## config.mk

```make
export PLATFORM = ihp-sg13g2
export DESIGN_NAME = txpll_dri_master
export DESIGN_NICKNAME = d
export VERILOG_FILES = /design/src/rtl/txpll_dri_pkg.sv /design/src/rtl/dri_timeout_ctr.sv /design/src/rtl/txpll_dri_master.sv
export SDC_FILE = /design/constraint.sdc
export NUM_CORES = 1
export LEC_CHECK = 0
export ABC_AREA = 1
export BUFFER_PORTS_ARGS = -buffer_cell sg13g2_buf_2
export CAP_MARGIN = 20
export CELL_PAD_IN_SITES_DETAIL_PLACEMENT = 0
export CELL_PAD_IN_SITES_GLOBAL_PLACEMENT = 1
export CORE_MARGIN = 25
export CORE_UTILIZATION = 38
export CTS_BUF_LIST = sg13g2_buf_8
export DETAILED_ROUTE_END_ITERATION = 16
export PLACE_DENSITY_LB_ADDON = 0.1
export SETUP_SLACK_MARGIN = 0.5
export SKIP_LAST_GASP = 1
export SLEW_MARGIN = 20
export SYNTH_ARGS = -nofsm -noshare
export SYNTH_HDL_FRONTEND = slang
export SYNTH_SLANG_ARGS = --single-unit
```

## constraint.sdc

```tcl
create_clock -name CLK -period 1.1 [get_ports CLK]
set_input_delay 0.055 -clock CLK [delete_from_list [all_inputs] [get_ports CLK]]
set_output_delay 0.055 -clock CLK [all_outputs]
set_load 0.02 [all_outputs]
```

## src/rtl/txpll_dri_pkg.sv

```systemverilog
// txpll_dri_pkg: shared encodings, FSM states and DRI field layout for the TX_PLL DRI master.
package txpll_dri_pkg;
  typedef enum logic [1:0] {CMD_RD = 2'b00, CMD_WR = 2'b01, CMD_RMW = 2'b10, CMD_RSV = 2'b11} cmd_op_e;
  localparam logic [1:0] DRI_OP_IDLE = 2'b00;
  localparam logic [1:0] DRI_OP_RD   = 2'b01;
  localparam logic [1:0] DRI_OP_WR   = 2'b10;
  typedef enum logic [2:0] {IDLE, RD_ISSUE, RD_WAIT, WR_ISSUE, WR_WAIT, RESP, GAP} state_e;
  localparam int OP_LSB   = 9;
  localparam int ADDR_LSB = 0;
  localparam int ACK_BIT  = 32;
  function automatic logic [31:0] rmw_merge(input logic [31:0] rd, input logic [31:0] wd, input logic [31:0] mask);
    return (rd & ~mask) | (wd & mask);
  endfunction
endpackage

```

## src/rtl/dri_timeout_ctr.sv

```systemverilog
// dri_timeout_ctr: clearable up-counter; term is high in the limit-th cycle after the last clear.
module dri_timeout_ctr #(
  parameter int W = 16
) (
  input  logic         clk,
  input  logic         clr,
  input  logic [W-1:0] limit,
  output logic         term
);
  logic [W-1:0] cnt;
  always_ff @(posedge clk)
    cnt <= clr ? '0 : cnt + 1'b1;
  assign term = cnt == limit - 1'b1;
endmodule

```

## src/rtl/txpll_dri_master.sv

```systemverilog
// txpll_dri_master: fabric-side DRI initiator for TX_PLL doing read, write and read-modify-write accesses.
module txpll_dri_master
  import txpll_dri_pkg::*;
#(
  parameter int ADDR_W      = 9,
  parameter int TIMEOUT_CYC = 255,
  parameter int CMD_GAP     = 2
) (
  input  logic              CLK,
  input  logic              RESETN,
  input  logic              cmd_valid,
  output logic              cmd_ready,
  input  logic [1:0]        cmd_op,
  input  logic [ADDR_W-1:0] cmd_addr,
  input  logic [31:0]       cmd_wdata,
  input  logic [31:0]       cmd_mask,
  output logic              rsp_valid,
  input  logic              rsp_ready,
  output logic [31:0]       rsp_rdata,
  output logic              rsp_err,
  output logic [10:0]       dri_ctrl,
  output logic [32:0]       dri_wdata,
  input  logic [32:0]       dri_rdata,
  input  logic              dri_interrupt,
  output logic              irq_pending,
  input  logic              irq_clr,
  output logic              busy
);
  localparam logic [15:0] TO_LIM  = 16'(TIMEOUT_CYC);
  localparam logic [15:0] GAP_LIM = 16'(CMD_GAP);
  state_e            state, state_nx;
  cmd_op_e           op_q;
  logic [ADDR_W-1:0] addr_q;
  logic [31:0]       wdata_q, mask_q;
  logic              live, term, ack;
  assign ack = dri_rdata[ACK_BIT];
  // one counter serves both the ack timeout and the inter-command gap
  dri_timeout_ctr #(.W(16)) u_ctr (
    .clk  (CLK),
    .clr  (!RESETN || !(state inside {RD_WAIT, WR_WAIT, GAP})),
    .limit(state == GAP ? GAP_LIM : TO_LIM),
    .term (term)
  );
  always_ff @(posedge CLK)
    state <= RESETN ? state_nx : IDLE;
  always_comb begin
    state_nx = state;
    unique case (state)
      IDLE:     if (cmd_ready && cmd_valid)
                  state_nx = cmd_op == CMD_RSV ? RESP : cmd_op == CMD_WR ? WR_ISSUE : RD_ISSUE;
      RD_ISSUE: state_nx = RD_WAIT;
      WR_ISSUE: state_nx = WR_WAIT;
      RD_WAIT:  state_nx = ack ? (op_q == CMD_RMW ? WR_ISSUE : RESP) : term ? RESP : RD_WAIT;
      WR_WAIT:  state_nx = ack || term ? RESP : WR_WAIT;
      RESP:     state_nx = rsp_ready ? (CMD_GAP == 0 ? IDLE : GAP) : RESP;
      GAP:      state_nx = term ? IDLE : GAP;
      default:  state_nx = IDLE;
    endcase
  end
  always_comb begin
    cmd_ready = live && state == IDLE;
    rsp_valid = state == RESP;
    busy      = state != IDLE;
    dri_ctrl  = '0;
    dri_ctrl[OP_LSB +: 2] = state == RD_ISSUE ? DRI_OP_RD : state == WR_ISSUE ? DRI_OP_WR : DRI_OP_IDLE;
    if (state inside {RD_ISSUE, WR_ISSUE}) dri_ctrl[ADDR_LSB +: ADDR_W] = addr_q;
    dri_wdata = state == WR_ISSUE ? {1'b0, wdata_q} : '0;
  end
  always_ff @(posedge CLK) begin
    if (!RESETN) begin
      live        <= 1'b0;
      irq_pending <= 1'b0;
      op_q        <= CMD_RD;
      addr_q      <= '0;
      wdata_q     <= '0;
      mask_q      <= '0;
      rsp_rdata   <= '0;
      rsp_err     <= 1'b0;
    end else begin
      live        <= 1'b1;
      irq_pending <= dri_interrupt || (irq_pending && !irq_clr);
      if (cmd_ready && cmd_valid) begin
        op_q      <= cmd_op_e'(cmd_op);
        addr_q    <= cmd_addr;
        wdata_q   <= cmd_wdata;
        mask_q    <= cmd_mask;
        rsp_rdata <= '0;
        rsp_err   <= cmd_op == CMD_RSV;
      end
      // a read ack wins over a simultaneous timeout; wdata_q only matters afterwards for RMW
      if (state == RD_WAIT && ack) begin
        rsp_rdata <= dri_rdata[31:0];
        wdata_q   <= rmw_merge(dri_rdata[31:0], wdata_q, mask_q);
      end else if (state inside {RD_WAIT, WR_WAIT} && !ack && term)
        rsp_err <= 1'b1;
    end
  end
endmodule

```

== Word level (Yosys, flattened, before mapping) ==
Cells that the tools add are included.

* $add $sub $neg: 2
* Equal/unequal tests: 11
* Muxes and demuxes: 23
* Bitwise gates (word level): 4
* Reductions and logical operators: 19

{| class="wikitable"
|+ Operators by type and width
! kind !! number
|-
| 32-bit 2-to-1 mux || 5
|-
| 32-bit AND || 2
|-
| 32-bit NOT || 1
|-
| 32-bit OR || 1
|-
| 3-bit case mux with 7 select lines || 1
|-
| 3-bit 2-to-1 mux || 6
|-
| 16-bit by 1-bit adder with 16-bit output, second input constant || 1
|-
| 16-bit equality test || 1
|-
| 3-bit equality test, second input constant || 3
|-
| 9-bit 2-to-1 mux || 1
|-
| 8-bit by 1-bit subtractor with 9-bit output, second input constant || 1
|-
| 2-bit 2-to-1 mux || 4
|-
| 8-bit 2-to-1 mux || 1
|-
| 3-bit by 2-bit equality test with 1-bit output, second input constant || 2
|-
| 1-bit logical AND || 6
|-
| 2-bit nonzero test || 3
|-
| 3-bit nonzero test || 2
|-
| 1-bit 2-to-1 mux || 5
|-
| 2-bit equality test, second input constant || 2
|-
| 1-bit logical NOT || 4
|-
| 3-bit by 1-bit equality test with 1-bit output, second input constant || 1
|-
| 3-bit logical NOT || 1
|-
| 1-bit logical OR || 3
|-
| 2-bit by 1-bit equality test with 1-bit output, second input constant || 1
|-
| 2-bit inequality test, second input constant || 1
|}

* Register bits after elaboration: 129

== Longest topological paths before layout ==
Gate-level depths: netlist (run 1).

* Depth in word-level cells: 7
* Depth in mapped cells: 13
* Mapped depth without buffers: 9

== Cells and area by module ==
From an unflattened synthesis (run 1), not the netlist that was laid out.

* Cells, all modules: 1,091
* Area total of the unflattened synthesis: 15,411.5 um2

{| class="wikitable"
|+ Modules (own cells, without submodules)
! module !! times used !! cells an instance !! area each (um2) !! sequential area each (um2)
|-
| txpll_dri_master || 1 || 916 || 13,281.4 || 5,535.7
|-
| dri_timeout_ctr || 1 || 175 || 2,130.1 || 783.8
|}

== Least setup slack after synthesis (run 1) ==
OpenSTA, ideal clock, no wires.

* Path type: register to register
* Start: reg state[2]
* End: reg wdata_q[4]
* Setup time: 0.124 ns
* Data arrival time: 1.208 ns
* Data required time: 0.976 ns
* Setup slack: -0.232 ns
* Stages on the path, launching flop included: 14
* Path through: dfrbpq_1 -> buf_4 -> nor3_2 -> inv_1 -> nor2b_2 -> nand2_1 -> buf_4 -> inv_4 -> nor2_1 -> buf_4 -> buf_4 -> a21oi_1 -> o21ai_1 -> a21oi_1

* Cells in the longest elaborated chain, start to end: 4
* Elaborated cells on any way between the ends: 7
* Classes of those cells: eq/ne (1); mux (1); reduce/logical (5)

{| class="wikitable"
|+ RTL lines
! item !! RTL line !! text
|-
| start, declared || txpll_dri_master.sv:31 || <nowiki>state_e state, state_nx;</nowiki>
|-
| start signal, assigned || txpll_dri_master.sv:45 || <nowiki>state <= RESETN ? state_nx : IDLE;</nowiki>
|-
| 3-bit logical NOT || txpll_dri_master.sv:61 || <nowiki>cmd_ready = live && state == IDLE;</nowiki>
|-
| 1-bit logical AND || txpll_dri_master.sv:61 ||
|-
| net cmd_ready || txpll_dri_master.sv:12 || <nowiki>output logic cmd_ready,</nowiki>
|-
| 1-bit logical AND || txpll_dri_master.sv:82 || <nowiki>if (cmd_ready && cmd_valid) begin</nowiki>
|-
| 2-bit nonzero test (no source line) || n/a ||
|-
| end signal, assigned || txpll_dri_master.sv:85 || <nowiki>wdata_q <= cmd_wdata;</nowiki>
|-
| end signal, assigned || txpll_dri_master.sv:93 || <nowiki>wdata_q <= rmw_merge(dri_rdata[31:0], wdata_q, mask_q);</nowiki>
|-
| end, declared || txpll_dri_master.sv:34 || <nowiki>logic [31:0] wdata_q, mask_q;</nowiki>
|}

The timed path passes the listed nets, and every way through them passes these cells.
A chain may end at the register's enable or synchronous reset.

== Final worst setup path (run 1) ==
* Start: reg state[0]
* End: reg wdata_q[19]

* Cells in the longest elaborated chain, start to end: 4
* Elaborated cells on any way between the ends: 7
* Classes of those cells: eq/ne (1); mux (1); reduce/logical (5)

{| class="wikitable"
|+ RTL lines
! item !! RTL line
|-
| 3-bit logical NOT || txpll_dri_master.sv:61
|-
| 1-bit logical AND || txpll_dri_master.sv:61
|-
| 1-bit logical AND || txpll_dri_master.sv:82
|-
| 2-bit nonzero test (no source line) || n/a
|}

Parallel ways exist; a longest one is shown, timed or not.

==> flow_summary.html, run 1 <==
<table>
<tr><th>Metric</th><th>Value</th></tr>
<tr><th colspan="2">Finish</th></tr>
<tr><td>Layout Cell Area excl Fill</td><td>approximately 22000 sq um</td></tr>
<tr><td>Number of nets at the end of the flow</td><td>around 1500</td></tr>
<tr><td>Post-layout utilization of the core</td><td>75.7%</td></tr>
<tr><td>Antenna Cells</td><td>0</td></tr>
<tr><td>Layout Cells excl Fill</td><td>between 1000 and 1500</td></tr>
<tr><td>Area of all sequential standard cells</td><td>6390 sq um</td></tr>
<tr><td>Filler cell count in the final layout</td><td>1190</td></tr>
<tr><td>Layout cell share with drive strength beyond 1</td><td>~40%</td></tr>
<tr><td>Layout-stage area growth over the synthesis result</td><td>95.6%</td></tr>
<tr><td>Area used by multi-input combinational logic</td><td>between 4000 and 5000 sq um</td></tr>
<tr><th colspan="2">Detailed routing</th></tr>
<tr><td>Drt pass-1 iters</td><td>5</td></tr>
<tr><td>Wl on Metal2</td><td>20.3 mm</td></tr>
<tr><td>Total Wirelength</td><td>35.8 mm</td></tr>
<tr><td>Final routed wire length divided by cell count</td><td>about 25 um</td></tr>
<tr><td>Detailed Route Iter0 Violations</td><td>395</td></tr>
<tr><td>Metal3 layer wire length in the routed design</td><td>14.6 mm</td></tr>
<tr><td>Number of nets still failing antenna checks after routing</td><td>0</td></tr>
<tr><td>Vias per inst</td><td>5.04</td></tr>
<tr><td>Final routed DRC violation total</td><td>0</td></tr>
<tr><td>Routed wl Metal4</td><td>893 um</td></tr>
<tr><td>Via Count</td><td>7163</td></tr>
<tr><th colspan="2">Clock tree</th></tr>
<tr><td>Level count of the clock H-tree</td><td>5</td></tr>
<tr><td>Clock slew at reported path FFs</td><td>20 ps</td></tr>
<tr><td>Maximum clock insertion buffer count</td><td>3</td></tr>
<tr><td>CTS Sinks</td><td>129</td></tr>
<tr><td>TritonCTS Buffers</td><td>49</td></tr>
<tr><td>Clk Latency, worst-skew pair</td><td>approximately 300 ps</td></tr>
<tr><td>CTS tree</td><td>built</td></tr>
<tr><td>Buffer cell driving the clock tree root</td><td>sg13g2_buf_8</td></tr>
<tr><th colspan="2">Placed design</th></tr>
<tr><td>Input/output buffers</td><td>~190</td></tr>
<tr><td>Setup Slack @ Placement</td><td>-164 ps</td></tr>
<tr><td>Area after DPL</td><td>15600 sq um</td></tr>
<tr><td>Routability congestion estimate from global placement</td><td>0.525</td></tr>
<tr><td>Detailed placement HPWL</td><td>between 20 and 25 mm</td></tr>
<tr><td>Placed Cells</td><td>1154</td></tr>
<tr><th colspan="2">Worst setup path</th></tr>
<tr><td>Depth of the critical timing path with buffers and inverters included</td><td>12</td></tr>
<tr><td>Critical R2R Launch</td><td>state[0]</td></tr>
<tr><td>Critical path's most frequent cell</td><td>sg13g2_buf_8</td></tr>
<tr><td>Critical path destination</td><td>wdata_q[19]</td></tr>
<tr><td>Critical path launch point</td><td>state[0]</td></tr>
<tr><td>Highest fanout seen on the critical path</td><td>8</td></tr>
<tr><td>Worst Setup Path Type</td><td>reg -&gt; reg</td></tr>
<tr><td>Family with the most delay on the worst path</td><td>simple AND/OR/NAND/NOR gates</td></tr>
<tr><td>Cell-by-cell trace of the critical path</td><td>buf_8 &gt; nor3_2 &gt; inv_2 &gt; nor2b_2 &gt; nand2_2 &gt; inv_8 &gt; nor2_2 &gt; buf_8 &gt; buf_16 &gt; a21oi_2 &gt; o21ai_1 &gt; a21oi_1</td></tr>
<tr><td>Setup slack of the most critical reg-to-reg path</td><td>-220 ps</td></tr>
<tr><td>Data required, critical path</td><td>1260 ps</td></tr>
<tr><td>Critical Path Sink Type</td><td>flip-flop</td></tr>
<tr><td>Sort of element at the start of the critical path</td><td>flip-flop</td></tr>
<tr><td>Slowest stage cell on the critical path</td><td>sg13g2_dfrbpq_2</td></tr>
<tr><td>Data arrival time of the critical path</td><td>1480 ps</td></tr>
<tr><td>Maximum single-stage delay on the critical path</td><td>190 ps</td></tr>
<tr><td>Buffers &amp; Inverters on Critical Path</td><td>5</td></tr>
<tr><td>RR Endpoint</td><td>wdata_q[19]</td></tr>
<tr><td>Path depth of the worst reg2reg path</td><td>12</td></tr>
<tr><th colspan="2">STA</th></tr>
<tr><td>Finish-stage setup viols</td><td>159</td></tr>
<tr><td>Measured slew at the worst slew-check pin</td><td>~300 ps</td></tr>
<tr><td>Max-fanout violation count</td><td>1</td></tr>
<tr><td>RSZ-0062 raised after global routing</td><td>yes</td></tr>
<tr><td>Final Hold Viols</td><td>0</td></tr>
<tr><td>Clock tree skew after final layout</td><td>5.85 ps</td></tr>
<tr><td>Highest Clock Rate</td><td>0.758 GHz</td></tr>
<tr><td>Ratio of final minimum period to clock period</td><td>120%</td></tr>
<tr><td>Slew HR</td><td>88.1%</td></tr>
<tr><td>Number of max-slew violations in the final report</td><td>0</td></tr>
<tr><td>Minimum period implied by the final worst setup slack</td><td>1320 ps</td></tr>
<tr><td>Final WS setup</td><td>-220 ps</td></tr>
<tr><th colspan="2">Global routing</th></tr>
<tr><td>Global-route wire length before repair</td><td>51.1 mm</td></tr>
<tr><td>GRT overflow</td><td>0</td></tr>
<tr><td>Number of antenna violations at the first check in global routing</td><td>0</td></tr>
<tr><td>Pin count of the biggest net entering global routing</td><td>17</td></tr>
<tr><td>Vias in the first global route</td><td>~7400</td></tr>
<tr><td>All-Layer GR Usage</td><td>9.17%</td></tr>
<tr><th colspan="2">Pwr</th></tr>
<tr><td>Worst vdd ir</td><td>0.0164 V</td></tr>
<tr><td>Power density over cell area</td><td>around 820 nW/um^2</td></tr>
<tr><td>Leakage power of the design</td><td>0.703 uW</td></tr>
<tr><td>Sum of internal, switching and leakage power</td><td>18200 uW</td></tr>
<tr><th colspan="2">Synthesis</th></tr>
<tr><td>Average cell area after synthesis</td><td>15.5 sq um</td></tr>
<tr><td>Post-synthesis instance total</td><td>730</td></tr>
<tr><td>Synth area leaders</td><td>sg13g2_dfrbpq_1 56%, sg13g2_a21oi_1 12%, sg13g2_o21ai_1 6.5%</td></tr>
<tr><td>Post-synthesis sequential area ratio</td><td>55.7%</td></tr>
<tr><td>Most common library cells after synthesis</td><td>147 x sg13g2_a21oi_1, 129 x sg13g2_dfrbpq_1, 101 x sg13g2_inv_1</td></tr>
<tr><td>Total standard cell area after synthesis</td><td>11300 sq um</td></tr>
<tr><td>Leading cell type by number of instances after synthesis</td><td>sg13g2_a21oi_1</td></tr>
<tr><td>Prevailing post-synth register cell</td><td>sg13g2_dfrbpq_1</td></tr>
<tr><td>Number of synthesis warnings</td><td>1</td></tr>
<tr><td>Synth top area share</td><td>55.7%</td></tr>
<tr><td>Distinct cell type count of the synthesized netlist</td><td>28</td></tr>
<tr><td>Post-synth top area cell</td><td>sg13g2_dfrbpq_1</td></tr>
<tr><td>Number of register bits inferred by synthesis</td><td>129</td></tr>
<tr><th colspan="2">Outcome</th></tr>
<tr><td>Violated checks</td><td>fanout limit, setup timing</td></tr>
<tr><td>Run status</td><td>finished with violations</td></tr>
<tr><th colspan="2">Run</th></tr>
<tr><td>Max cap viols</td><td>0</td></tr>
<tr><th colspan="2">Hold path</th></tr>
<tr><td>Source of the worst hold timing path</td><td>dri_rdata[6]</td></tr>
<tr><td>Kind of path behind the tightest hold check</td><td>in -&gt; reg</td></tr>
<tr><th colspan="2">Floorplan</th></tr>
<tr><td>Die width</td><td>roughly 220 um</td></tr>
<tr><td>Starting density of the core</td><td>38.7%</td></tr>
<tr><td>Area enclosed by the die boundary</td><td>49600 sq um</td></tr>
<tr><td>Boundary pin count</td><td>195</td></tr>
<tr><td>Number of rows in the core area</td><td>45</td></tr>
<tr><td>TAP cells</td><td>0</td></tr>
<tr><td>CORE AREA</td><td>29300 sq um</td></tr>
<tr><td>Die height</td><td>223 um</td></tr>
</table>
## sequential cells by signal (all words and copies together) (netlist names), 2 cells and up
register	cells
op_q	2
wdata_q	32
addr_q	9
state	3
u_ctr.cnt	16
rsp_rdata	32
mask_q	32
## area by class of cell
cell class                 count  share of cell area (%)
multi-input combinational    452                    21.6
tie                          130                    4.25
clock inverter                 2                  0.0491
inverter                     102                    2.71
sequential                   129                    28.8
clock buffer                  49                    5.21
timing repair buffer         557                    37.4
## layer usage
layer	global-route usage, %	share of wire [%]
Metal2	23.5	57
Metal3	14.1	41
Metal4	0.117	2.5
Metal5	0	0.014
## where the power goes
group          internal [uW]  switching, uW
sequential              7410            288
combinational           3390           2240
clock                   3260           1600
## what timing repair did
action / 4_1_cts / 5_1_grt
hold buffers: 103 / 1
setup buffers: 63 / 49
pin swaps: 28 / 58
endpoints found under the setup margin: 207 / 207
resized for setup: 214 / 116
endpoints found under the hold margin: 101 / 1
## layout by cell type, fill, tap and decap left out
cell type             synthesis  final
sg13g2_buf_1                 29    167
sg13g2_buf_8                  1    150
sg13g2_buf_2                 10    145
sg13g2_tiehi                  1    129
sg13g2_dlygate4sd3_1          0    104
sg13g2_inv_1                101     93
sg13g2_dfrbpq_1             129     89
sg13g2_a21oi_1              147     84
sg13g2_o21ai_1               81     81
sg13g2_a21oi_2                4     67
sg13g2_nand2_2                4     44
sg13g2_dfrbpq_2               0     40
sg13g2_nand2_1               78     38
sg13g2_buf_16                 0     36
sg13g2_nor2b_2                2     34
sg13g2_a22oi_1               32     32
sg13g2_nor2_2                 1     21
sg13g2_nor3_2                 4     12
sg13g2_nor2_1                29      9
sg13g2_nand3_1                8      8
sg13g2_nor3_1                15      7
sg13g2_inv_2                  0      6
sg13g2_inv_4                  1      4
sg13g2_nor4_1                 4      4
sg13g2_nor2b_1               36      4
sg13g2_buf_4                  5      4
sg13g2_and2_1                 2      2
sg13g2_nand2b_1               2      2
sg13g2_inv_8                  0      1
sg13g2_a21o_1                 1      1
sg13g2_nand2b_2               1      1
sg13g2_nand3b_1               1      1
sg13g2_tielo                  1      1
## stage by stage
| stage | hold slack, ps | setup TNS [ps] |
|---|---|---|
| 6_report | 21.7 | -23180 |
| 4_1_cts | 0.300 | -15710 |
| 3_3_place_gp | 225 | -9490 |
| 2_1_floorplan | 87.2 | -11560 |
| 3_5_place_dp | 232 | -10350 |
| 5_1_grt | 9.26 | -35440 |
## worst min-delay path by stage
stage | end | slack [ps] | cells after the start
after CTS | rsp_rdata[28] | 0.3 | 4
after global routing | rsp_rdata[6] | 9 | 4
after floorplan | live | 90 | 0
after global placement | irq_pending | 230 | 3
final | rsp_rdata[6] | 20 | 4
after detailed placement | irq_pending | 230 | 3
## cells by family after synthesis
group | after synthesis | synth area share (%)
compound gates | 265 | 21.9
buf+inv | 147 | 8.45
flops | 129 | 55.7
other cells | 2 | 0.128
simple gates | 187 | 13.8
## worst register-to-register path, stage by stage (launching register included)
cell             delay [ps]
sg13g2_dfrbpq_2         190
sg13g2_buf_8             80
sg13g2_nor3_2           120
sg13g2_inv_2             60
sg13g2_nor2b_2           70
sg13g2_nand2_2          150
sg13g2_inv_8             40
sg13g2_nor2_2            50
sg13g2_buf_8            100
sg13g2_buf_16            90
sg13g2_a21oi_2           70
sg13g2_o21ai_1           60
sg13g2_a21oi_1          100
Note: power is estimated with default switching activity, not from simulation.
==> run 2: changes to the inputs <==
--- a/config.mk
+++ b/config.mk
@@ -11,8 +11,7 @@
 export CELL_PAD_IN_SITES_DETAIL_PLACEMENT = 0
 export CELL_PAD_IN_SITES_GLOBAL_PLACEMENT = 1
 export CORE_MARGIN = 25
-export CORE_UTILIZATION = 38
-export CTS_BUF_LIST = sg13g2_buf_8
+export CORE_UTILIZATION = 37
 export DETAILED_ROUTE_END_ITERATION = 16
 export PLACE_DENSITY_LB_ADDON = 0.1
 export SETUP_SLACK_MARGIN = 0.5
==> flow_summary.html, run 2 (synthesis results as in run 1) <==
<table>
<tr><th>Metric</th><th>Value</th></tr>
<tr><th colspan="2">Global routing</th></tr>
<tr><td>Number of antenna violations at the first check in global routing</td><td>0 (unchanged)</td></tr>
<tr><td>Global-route wire length before repair</td><td>50.8 mm (-0.55%)</td></tr>
<tr><td>Pin count of the biggest net entering global routing</td><td>17 (unchanged)</td></tr>
<tr><td>GRT overflow</td><td>0 (unchanged)</td></tr>
<tr><td>All-Layer GR Usage</td><td>8.83% (-0.34 points)</td></tr>
<tr><td>Vias in the first global route</td><td>7286 (-1.1%)</td></tr>
<tr><th colspan="2">Pwr</th></tr>
<tr><td>Leakage power of the design</td><td>0.699 uW (-0.63%)</td></tr>
<tr><td>Worst vdd ir</td><td>0.0291 V (+77%)</td></tr>
<tr><td>Power density over cell area</td><td>856 nW/um^2 (+4.5%)</td></tr>
<tr><th colspan="2">STA</th></tr>
<tr><td>Final WS setup</td><td>-267 ps (-47.4 ps)</td></tr>
<tr><td>Measured slew at the worst slew-check pin</td><td>223 ps (-75.0 ps)</td></tr>
<tr><td>Hold slack final</td><td>-3.64 ps (-25.4 ps)</td></tr>
<tr><td>Slew HR</td><td>91.1% (+3.0 points)</td></tr>
<tr><td>Setup tns final</td><td>-30600 ps (-7410 ps)</td></tr>
<tr><td>Clock tree skew after final layout</td><td>5.94 ps (+0.0858 ps)</td></tr>
<tr><td>Final Hold Viols</td><td>1 (+1)</td></tr>
<tr><td>Max-fanout violation count</td><td>1 (unchanged)</td></tr>
<tr><td>Number of max-slew violations in the final report</td><td>0 (unchanged)</td></tr>
<tr><td>Highest Clock Rate</td><td>0.731 GHz (-3.5%)</td></tr>
<tr><td>Finish-stage setup viols</td><td>162 (+1.9%)</td></tr>
<tr><td>Ratio of final minimum period to clock period</td><td>124% (+4.3 points)</td></tr>
<tr><td>Minimum period implied by the final worst setup slack</td><td>1370 ps (+47.4 ps)</td></tr>
<tr><td>RSZ-0062 raised after global routing</td><td>yes</td></tr>
<tr><th colspan="2">Clock tree</th></tr>
<tr><td>Clock slew at reported path FFs</td><td>30 ps (about the same)</td></tr>
<tr><td>Level count of the clock H-tree</td><td>5 (unchanged)</td></tr>
<tr><td>CTS Sinks</td><td>129 (unchanged)</td></tr>
<tr><td>TritonCTS Buffers</td><td>49 (unchanged)</td></tr>
<tr><td>Clk Latency, worst-skew pair</td><td>370 ps (+70 ps)</td></tr>
<tr><td>Hold Buf Count CTS</td><td>112 (+8.7%)</td></tr>
<tr><td>Maximum clock insertion buffer count</td><td>3 (unchanged)</td></tr>
<tr><td>CTS tree</td><td>built</td></tr>
<tr><td>Buffer cell driving the clock tree root</td><td>sg13g2_buf_8</td></tr>
<tr><th colspan="2">Detailed routing</th></tr>
<tr><td>Via Count</td><td>7348 (+2.6%)</td></tr>
<tr><td>Drt pass-1 iters</td><td>4 (-1)</td></tr>
<tr><td>Detailed Route Iter0 Violations</td><td>474 (+20%)</td></tr>
<tr><td>Final routed wire length divided by cell count</td><td>25.9 um (+2.7%)</td></tr>
<tr><td>Number of nets still failing antenna checks after routing</td><td>0 (unchanged)</td></tr>
<tr><td>Final routed DRC violation total</td><td>0 (unchanged)</td></tr>
<tr><td>Vias per inst</td><td>5.10 (+1.1%)</td></tr>
<tr><td>Total Wirelength</td><td>37.3 mm (+4.2%)</td></tr>
<tr><th colspan="2">Finish</th></tr>
<tr><td>Layout-stage area growth over the synthesis result</td><td>100%</td></tr>
<tr><td>Most common library cell in the layout ignoring fill and taps</td><td>sg13g2_buf_2</td></tr>
<tr><td>Post-layout utilization of the core</td><td>76.7% (+0.96 points)</td></tr>
<tr><td>Antenna Cells</td><td>0 (unchanged)</td></tr>
<tr><td>Layout cell share with drive strength beyond 1</td><td>42.8% (+3.0 points)</td></tr>
<tr><td>Commonest non-fill, non-tap cells in the layout</td><td>166 x sg13g2_buf_2, 157 x sg13g2_buf_1, 147 x sg13g2_buf_8, 129 x sg13g2_tiehi, 112 x sg13g2_dlygate4sd3_1</td></tr>
<tr><td>Number of nets at the end of the flow</td><td>1555 (+1.3%)</td></tr>
<tr><td>Top Registers</td><td>mask_q x32, rsp_rdata x32, wdata_q x32</td></tr>
<tr><th colspan="2">Placed design</th></tr>
<tr><td>Input/output buffers</td><td>193 (unchanged)</td></tr>
<tr><td>Routability congestion estimate from global placement</td><td>0.566 (+7.7%)</td></tr>
<tr><td>Detailed placement HPWL</td><td>24.6 mm (+2.5%)</td></tr>
<tr><th colspan="2">Outcome</th></tr>
<tr><td>Run status</td><td>finished with violations</td></tr>
<tr><td>Violated checks</td><td>hold timing, fanout limit, setup timing</td></tr>
<tr><th colspan="2">Worst setup path</th></tr>
<tr><td>Highest fanout seen on the critical path</td><td>6 (-2)</td></tr>
<tr><td>Data required, critical path</td><td>1340 ps (+80 ps)</td></tr>
<tr><td>Data arrival time of the critical path</td><td>1610 ps (+130 ps)</td></tr>
<tr><td>Critical Path Sink Type</td><td>flip-flop</td></tr>
<tr><td>Worst Setup Path Type</td><td>reg -&gt; reg</td></tr>
<tr><td>Sort of element at the start of the critical path</td><td>flip-flop</td></tr>
<tr><th colspan="2">Hold path</th></tr>
<tr><td>Kind of path behind the tightest hold check</td><td>in -&gt; reg</td></tr>
<tr><th colspan="2">Floorplan</th></tr>
<tr><td>Die height</td><td>225 um (+1.0%)</td></tr>
<tr><td>Number of rows in the core area</td><td>45 (unchanged)</td></tr>
<tr><td>Starting density of the core</td><td>38.3% (-0.43 points)</td></tr>
<tr><td>TAP cells</td><td>0 (unchanged)</td></tr>
<tr><td>Die width</td><td>225 um (+1.0%)</td></tr>
<tr><td>Area enclosed by the die boundary</td><td>50700 sq um (+2.1%)</td></tr>
<tr><td>CORE AREA</td><td>29600 sq um (+1.1%)</td></tr>
<tr><td>Boundary pin count</td><td>195 (unchanged)</td></tr>
<tr><th colspan="2">Run</th></tr>
<tr><td>Max cap viols</td><td>0 (unchanged)</td></tr>
</table>
run 2: final timing paths:
kind	endpoint	slack, ps	startpoint	depth (start not counted)
worst max register to register	addr_q[6]	-270	state[0]	13
worst min-delay path	u_ctr.cnt[8]	-4	RESETN	5
worst min register to register	op_q[0]	290	op_q[0]	2
worst max-delay path	addr_q[6]	-270	state[0]	13
run 2: final cells by class:
class / instances / area [sq um]
repair buffers: 577 / 8360
fillers: 1210 / 6920
flip-flops and latches: 129 / 6390
multi-input cells: 452 / 4890
clock buffers: 51 / 1520
tie cells: 130 / 943
inverters: 102 / 617
clock inverters: 1 / 5.44
run 2: power by group:
| group | internal, uW | switching, uW |
|---|---|---|
| logic | 3370 | 2270 |
| clock network | 4330 | 1780 |
| registers | 7410 | 290 |
run 2: worst max-delay path, cell delays in order (launching register included):
cell and delay, ps:
sg13g2_dfrbpq_2 190, sg13g2_buf_2 80, sg13g2_buf_8 70, sg13g2_nor3_2 100
sg13g2_inv_2 50, sg13g2_nor2b_2 70, sg13g2_nand2_2 110, sg13g2_buf_4 110
sg13g2_buf_8 70, sg13g2_buf_2 70, sg13g2_buf_8 90, sg13g2_buf_8 80
sg13g2_o21ai_1 90, sg13g2_a21oi_1 50
run 2: routing by layer:
metal / wire (um) / up-vias / GRT usage (%)
Metal4: 1170 / 0 / 0.154
Metal2: 21200 / 3326 / 22.2
Metal3: 14900 / 178 / 13.8
Metal5: 0 / - / 0
Metal1: - / 3844 / -
run 2: repair_timing:
item	4_1_cts	5_1_grt
gates resized for setup	205	205
setup buffers	58	67
gates cloned	0	0
endpoints found under the setup margin	207	207
pin swaps	25	37
hold endpoints to repair	118	3
run 2: per-stage QoR:
step                instances  setup WS (ps)  hold WS (ps)  area (sq um)  total power [uW]
finish                   1442           -267         -3.64         22700             19500
global route             1442           -340         -17.8         22700             20200
CTS                      1375           -238         -12.6         20700             18300
detailed placement       1153           -188           244         15300             10500
global placement         1153           -157           237         15300             10500
floorplan                 858           -143          87.2         12800              9600
==> run 3: changes to the inputs <==
--- a/config.mk
+++ b/config.mk
@@ -14,6 +14,7 @@
 export CORE_UTILIZATION = 37
 export DETAILED_ROUTE_END_ITERATION = 16
 export PLACE_DENSITY_LB_ADDON = 0.1
+export REMOVE_ABC_BUFFERS = 1
 export SETUP_SLACK_MARGIN = 0.5
 export SKIP_LAST_GASP = 1
 export SLEW_MARGIN = 20
==> flow_summary.html, run 3 (synthesis results as in run 1) <==
<table>
<tr><th>Metric</th><th>Value</th></tr>
<tr><th colspan="2">Floorplan</th></tr>
<tr><td>Die width</td><td>225 um (unchanged)</td></tr>
<tr><td>Boundary pin count</td><td>195 (unchanged)</td></tr>
<tr><td>Area enclosed by the die boundary</td><td>50700 sq um (unchanged)</td></tr>
<tr><td>Starting density of the core</td><td>38.3% (unchanged)</td></tr>
<tr><td>TAP cells</td><td>0 (unchanged)</td></tr>
<tr><td>Number of rows in the core area</td><td>45 (unchanged)</td></tr>
<tr><td>CORE AREA</td><td>29600 sq um (unchanged)</td></tr>
<tr><td>Die height</td><td>225 um (unchanged)</td></tr>
<tr><th colspan="2">Detailed routing</th></tr>
<tr><td>Number of nets still failing antenna checks after routing</td><td>0 (unchanged)</td></tr>
<tr><td>Final routed DRC violation total</td><td>0 (unchanged)</td></tr>
<tr><td>Final routed wire length divided by cell count</td><td>24.1 um (-6.7%)</td></tr>
<tr><td>Via Count</td><td>6888 (-6.3%)</td></tr>
<tr><td>Detailed Route Iter0 Violations</td><td>265 (-44%)</td></tr>
<tr><td>Vias per inst</td><td>4.97 (-2.5%)</td></tr>
<tr><td>Wl on Metal2</td><td>19.0 mm (-11%)</td></tr>
<tr><td>Total Wirelength</td><td>33.4 mm (-10%)</td></tr>
<tr><td>Metal3 layer wire length in the routed design</td><td>13.9 mm (-6.9%)</td></tr>
<tr><td>Routed wl Metal4</td><td>619 um (-47%)</td></tr>
<tr><td>Drt pass-1 iters</td><td>4 (unchanged)</td></tr>
<tr><th colspan="2">Worst setup path</th></tr>
<tr><td>Slowest stage cell on the critical path</td><td>sg13g2_dfrbpq_2</td></tr>
<tr><td>RR Endpoint</td><td>state[2]</td></tr>
<tr><td>Maximum single-stage delay on the critical path</td><td>200 ps (about the same)</td></tr>
<tr><td>Data required, critical path</td><td>1330 ps (about the same)</td></tr>
<tr><td>Highest fanout seen on the critical path</td><td>3 (-3)</td></tr>
<tr><td>Critical Path Sink Type</td><td>flip-flop</td></tr>
<tr><td>Path depth of the worst reg2reg path</td><td>13 (unchanged)</td></tr>
<tr><td>Setup slack of the most critical reg-to-reg path</td><td>-220 ps (+50 ps)</td></tr>
<tr><td>Worst Setup Path Type</td><td>reg -&gt; reg</td></tr>
<tr><td>Data arrival time of the critical path</td><td>1550 ps (-60 ps)</td></tr>
<tr><td>Depth of the critical timing path with buffers and inverters included</td><td>13 (unchanged)</td></tr>
<tr><td>Critical path's most frequent cell</td><td>sg13g2_buf_1</td></tr>
<tr><td>Family with the most delay on the worst path</td><td>buffers and inverters</td></tr>
<tr><td>Critical R2R Launch</td><td>state[1]</td></tr>
<tr><td>Sort of element at the start of the critical path</td><td>flip-flop</td></tr>
<tr><td>Cell-by-cell trace of the critical path</td><td>inv_4 &gt; buf_8 &gt; buf_1 &gt; buf_1 &gt; buf_1 &gt; buf_1 &gt; nor3_2 &gt; inv_2 &gt; nand2_2 &gt; nand3_1 &gt; nand2_2 &gt; nand3_1 &gt; a21oi_1</td></tr>
<tr><td>Buffers &amp; Inverters on Critical Path</td><td>7 (-1)</td></tr>
<tr><th colspan="2">Outcome</th></tr>
<tr><td>Violated checks</td><td>fanout limit, setup timing</td></tr>
<tr><td>Run status</td><td>finished with violations</td></tr>
<tr><th colspan="2">Clock tree</th></tr>
<tr><td>CTS tree</td><td>built</td></tr>
<tr><td>Maximum clock insertion buffer count</td><td>3 (unchanged)</td></tr>
<tr><td>Clk Latency, worst-skew pair</td><td>360 ps (about the same)</td></tr>
<tr><td>Buffer cell driving the clock tree root</td><td>sg13g2_buf_8</td></tr>
<tr><td>CTS Sinks</td><td>129 (unchanged)</td></tr>
<tr><td>Clock slew at reported path FFs</td><td>20 ps (about the same)</td></tr>
<tr><td>Level count of the clock H-tree</td><td>5 (unchanged)</td></tr>
<tr><td>TritonCTS Buffers</td><td>49 (unchanged)</td></tr>
<tr><th colspan="2">Pwr</th></tr>
<tr><td>Worst vdd ir</td><td>0.0134 V (-54%)</td></tr>
<tr><td>Leakage power of the design</td><td>0.763 uW (+9.2%)</td></tr>
<tr><td>Power density over cell area</td><td>862 nW/um^2 (+0.62%)</td></tr>
<tr><th colspan="2">Placed design</th></tr>
<tr><td>Routability congestion estimate from global placement</td><td>0.564 (-0.39%)</td></tr>
<tr><td>Input/output buffers</td><td>193 (unchanged)</td></tr>
<tr><td>Placed Cells</td><td>1155 (+0.17%)</td></tr>
<tr><td>Detailed placement HPWL</td><td>23.8 mm (-3.3%)</td></tr>
<tr><th colspan="2">STA</th></tr>
<tr><td>Max-fanout violation count</td><td>1 (unchanged)</td></tr>
<tr><td>Highest Clock Rate</td><td>0.757 GHz (+3.5%)</td></tr>
<tr><td>Number of max-slew violations in the final report</td><td>0 (unchanged)</td></tr>
<tr><td>Final Hold Viols</td><td>0 (-1)</td></tr>
<tr><td>Slew HR</td><td>90.8% (-0.34 points)</td></tr>
<tr><td>RSZ-0062 raised after global routing</td><td>yes</td></tr>
<tr><td>Clock tree skew after final layout</td><td>3.72 ps (-2.22 ps)</td></tr>
<tr><td>Finish-stage setup viols</td><td>153 (-5.6%)</td></tr>
<tr><td>Setup tns final</td><td>-15670 ps (+14920 ps)</td></tr>
<tr><td>Measured slew at the worst slew-check pin</td><td>231 ps (+8.47 ps)</td></tr>
<tr><td>Minimum period implied by the final worst setup slack</td><td>1320 ps (-46.7 ps)</td></tr>
<tr><td>Ratio of final minimum period to clock period</td><td>120% (-4.2 points)</td></tr>
<tr><td>Final WS setup</td><td>-220 ps (+46.7 ps)</td></tr>
<tr><th colspan="2">Finish</th></tr>
<tr><td>Layout cell share with drive strength beyond 1</td><td>34.8% (-8.0 points)</td></tr>
<tr><td>Antenna Cells</td><td>0 (unchanged)</td></tr>
<tr><td>Commonest non-fill, non-tap cells in the layout</td><td>162 x sg13g2_buf_2, 138 x sg13g2_buf_1, 129 x sg13g2_tiehi, 129 x sg13g2_buf_8, 112 x sg13g2_a21oi_1</td></tr>
<tr><td>Most common library cell in the layout ignoring fill and taps</td><td>sg13g2_buf_2</td></tr>
<tr><td>Post-layout utilization of the core</td><td>70.8% (-5.9 points)</td></tr>
<tr><td>Number of nets at the end of the flow</td><td>1501 (-3.5%)</td></tr>
<tr><td>Top Registers</td><td>mask_q x32, rsp_rdata x32, wdata_q x32</td></tr>
<tr><td>Layout Cells excl Fill</td><td>1386 (-3.9%)</td></tr>
<tr><td>Layout-stage area growth over the synthesis result</td><td>84.9%</td></tr>
<tr><td>Filler cell count in the final layout</td><td>1353 (+12%)</td></tr>
<tr><th colspan="2">Hold path</th></tr>
<tr><td>Number of cells traversed by the worst hold path</td><td>5 (unchanged)</td></tr>
<tr><td>Min-Delay Endpoint</td><td>op_q[1]</td></tr>
<tr><td>Kind of path behind the tightest hold check</td><td>in -&gt; reg</td></tr>
<tr><td>Source of the worst hold timing path</td><td>cmd_valid</td></tr>
<tr><th colspan="2">Global routing</th></tr>
<tr><td>Global-route wire length before repair</td><td>48.6 mm (-4.3%)</td></tr>
<tr><td>Pin count of the biggest net entering global routing</td><td>17 (unchanged)</td></tr>
<tr><td>Vias in the first global route</td><td>7163 (-1.7%)</td></tr>
<tr><td>All-Layer GR Usage</td><td>8.37% (-0.45 points)</td></tr>
<tr><td>Number of antenna violations at the first check in global routing</td><td>0 (unchanged)</td></tr>
<tr><td>GRT overflow</td><td>0 (unchanged)</td></tr>
<tr><th colspan="2">Run</th></tr>
<tr><td>Max cap viols</td><td>0 (unchanged)</td></tr>
</table>
-- run 3: changes by cell type in the layout (fill, tap and decap cells not counted), sizes merged --
cell,previous run,this run
buf,516,461
dlygate4sd3,112,111
-- run 3: worst max-delay path by stage --
stage	startpoint	to	slack (ps)
floorplan	state[2]	wdata_q[0]	-2140
global placement	state[1]	wdata_q[0]	-110
detailed placement	state[2]	addr_q[5]	-120
CTS	state[2]	dri_wdata[9]	-240
global route	state[1]	state[2]	-300
finish	state[1]	state[2]	-220
-- run 3: repair_timing --
action,4_1_cts,5_1_grt
gates resized for setup,152,167
setup buffers,36,34
setup endpoints to repair,207,207
hold endpoints to repair,111,0
pin swaps,12,33
hold buffers,111,0
-- run 3: power by group --
part | internal (uW) | switching, uW
registers | 7410 | 277
logic | 2410 | 1930
clock network | 4300 | 1730
-- run 3: area by class of cell --
| type | count | area [sq um] | area share (%) |
|---|---|---|---|
| Timing Repair Buffer | 523 | 7060 | 33.7 |
| Sequential cell | 129 | 6390 | 30.5 |
| Multi-Input combinational cell | 452 | 4470 | 21.3 |
| Clock buffer | 49 | 1500 | 7.17 |
| Tie cell | 130 | 943 | 4.50 |
| Inverter | 102 | 599 | 2.85 |
| Clock inverter | 1 | 5.44 | 0.0260 |
-- run 3: metal layers --
layer   track usage [%]  vias to the layer above  part of all wire [%]
Metal4           0.0686                        2                   1.9
Metal1                -                     3730                     -
Metal5                0                        -                0.0060
Metal3             13.0                       89                    41
Metal2             21.3                     3067                    57
-- run 3: worst min-delay path: stages --
cell            delay (ps)
sg13g2_buf_2            60
sg13g2_nand2_2          70
sg13g2_inv_4            40
sg13g2_buf_8            70
sg13g2_a21oi_1          50
-- run 3: per-stage QoR --
stage | hold slack, ps | area (sq um) | worst slack [ps] | total power [uW]
after CTS | 3.95 | 19500 | -244 | 17400
final | 13.3 | 21000 | -220 | 18100
after global routing | 10.0 | 21000 | -303 | 18800
after floorplan | 87.2 | 11900 | -2140 | 9070
after global placement | 235 | 15000 | -110 | 10300
after detailed placement | 235 | 15000 | -121 | 10400
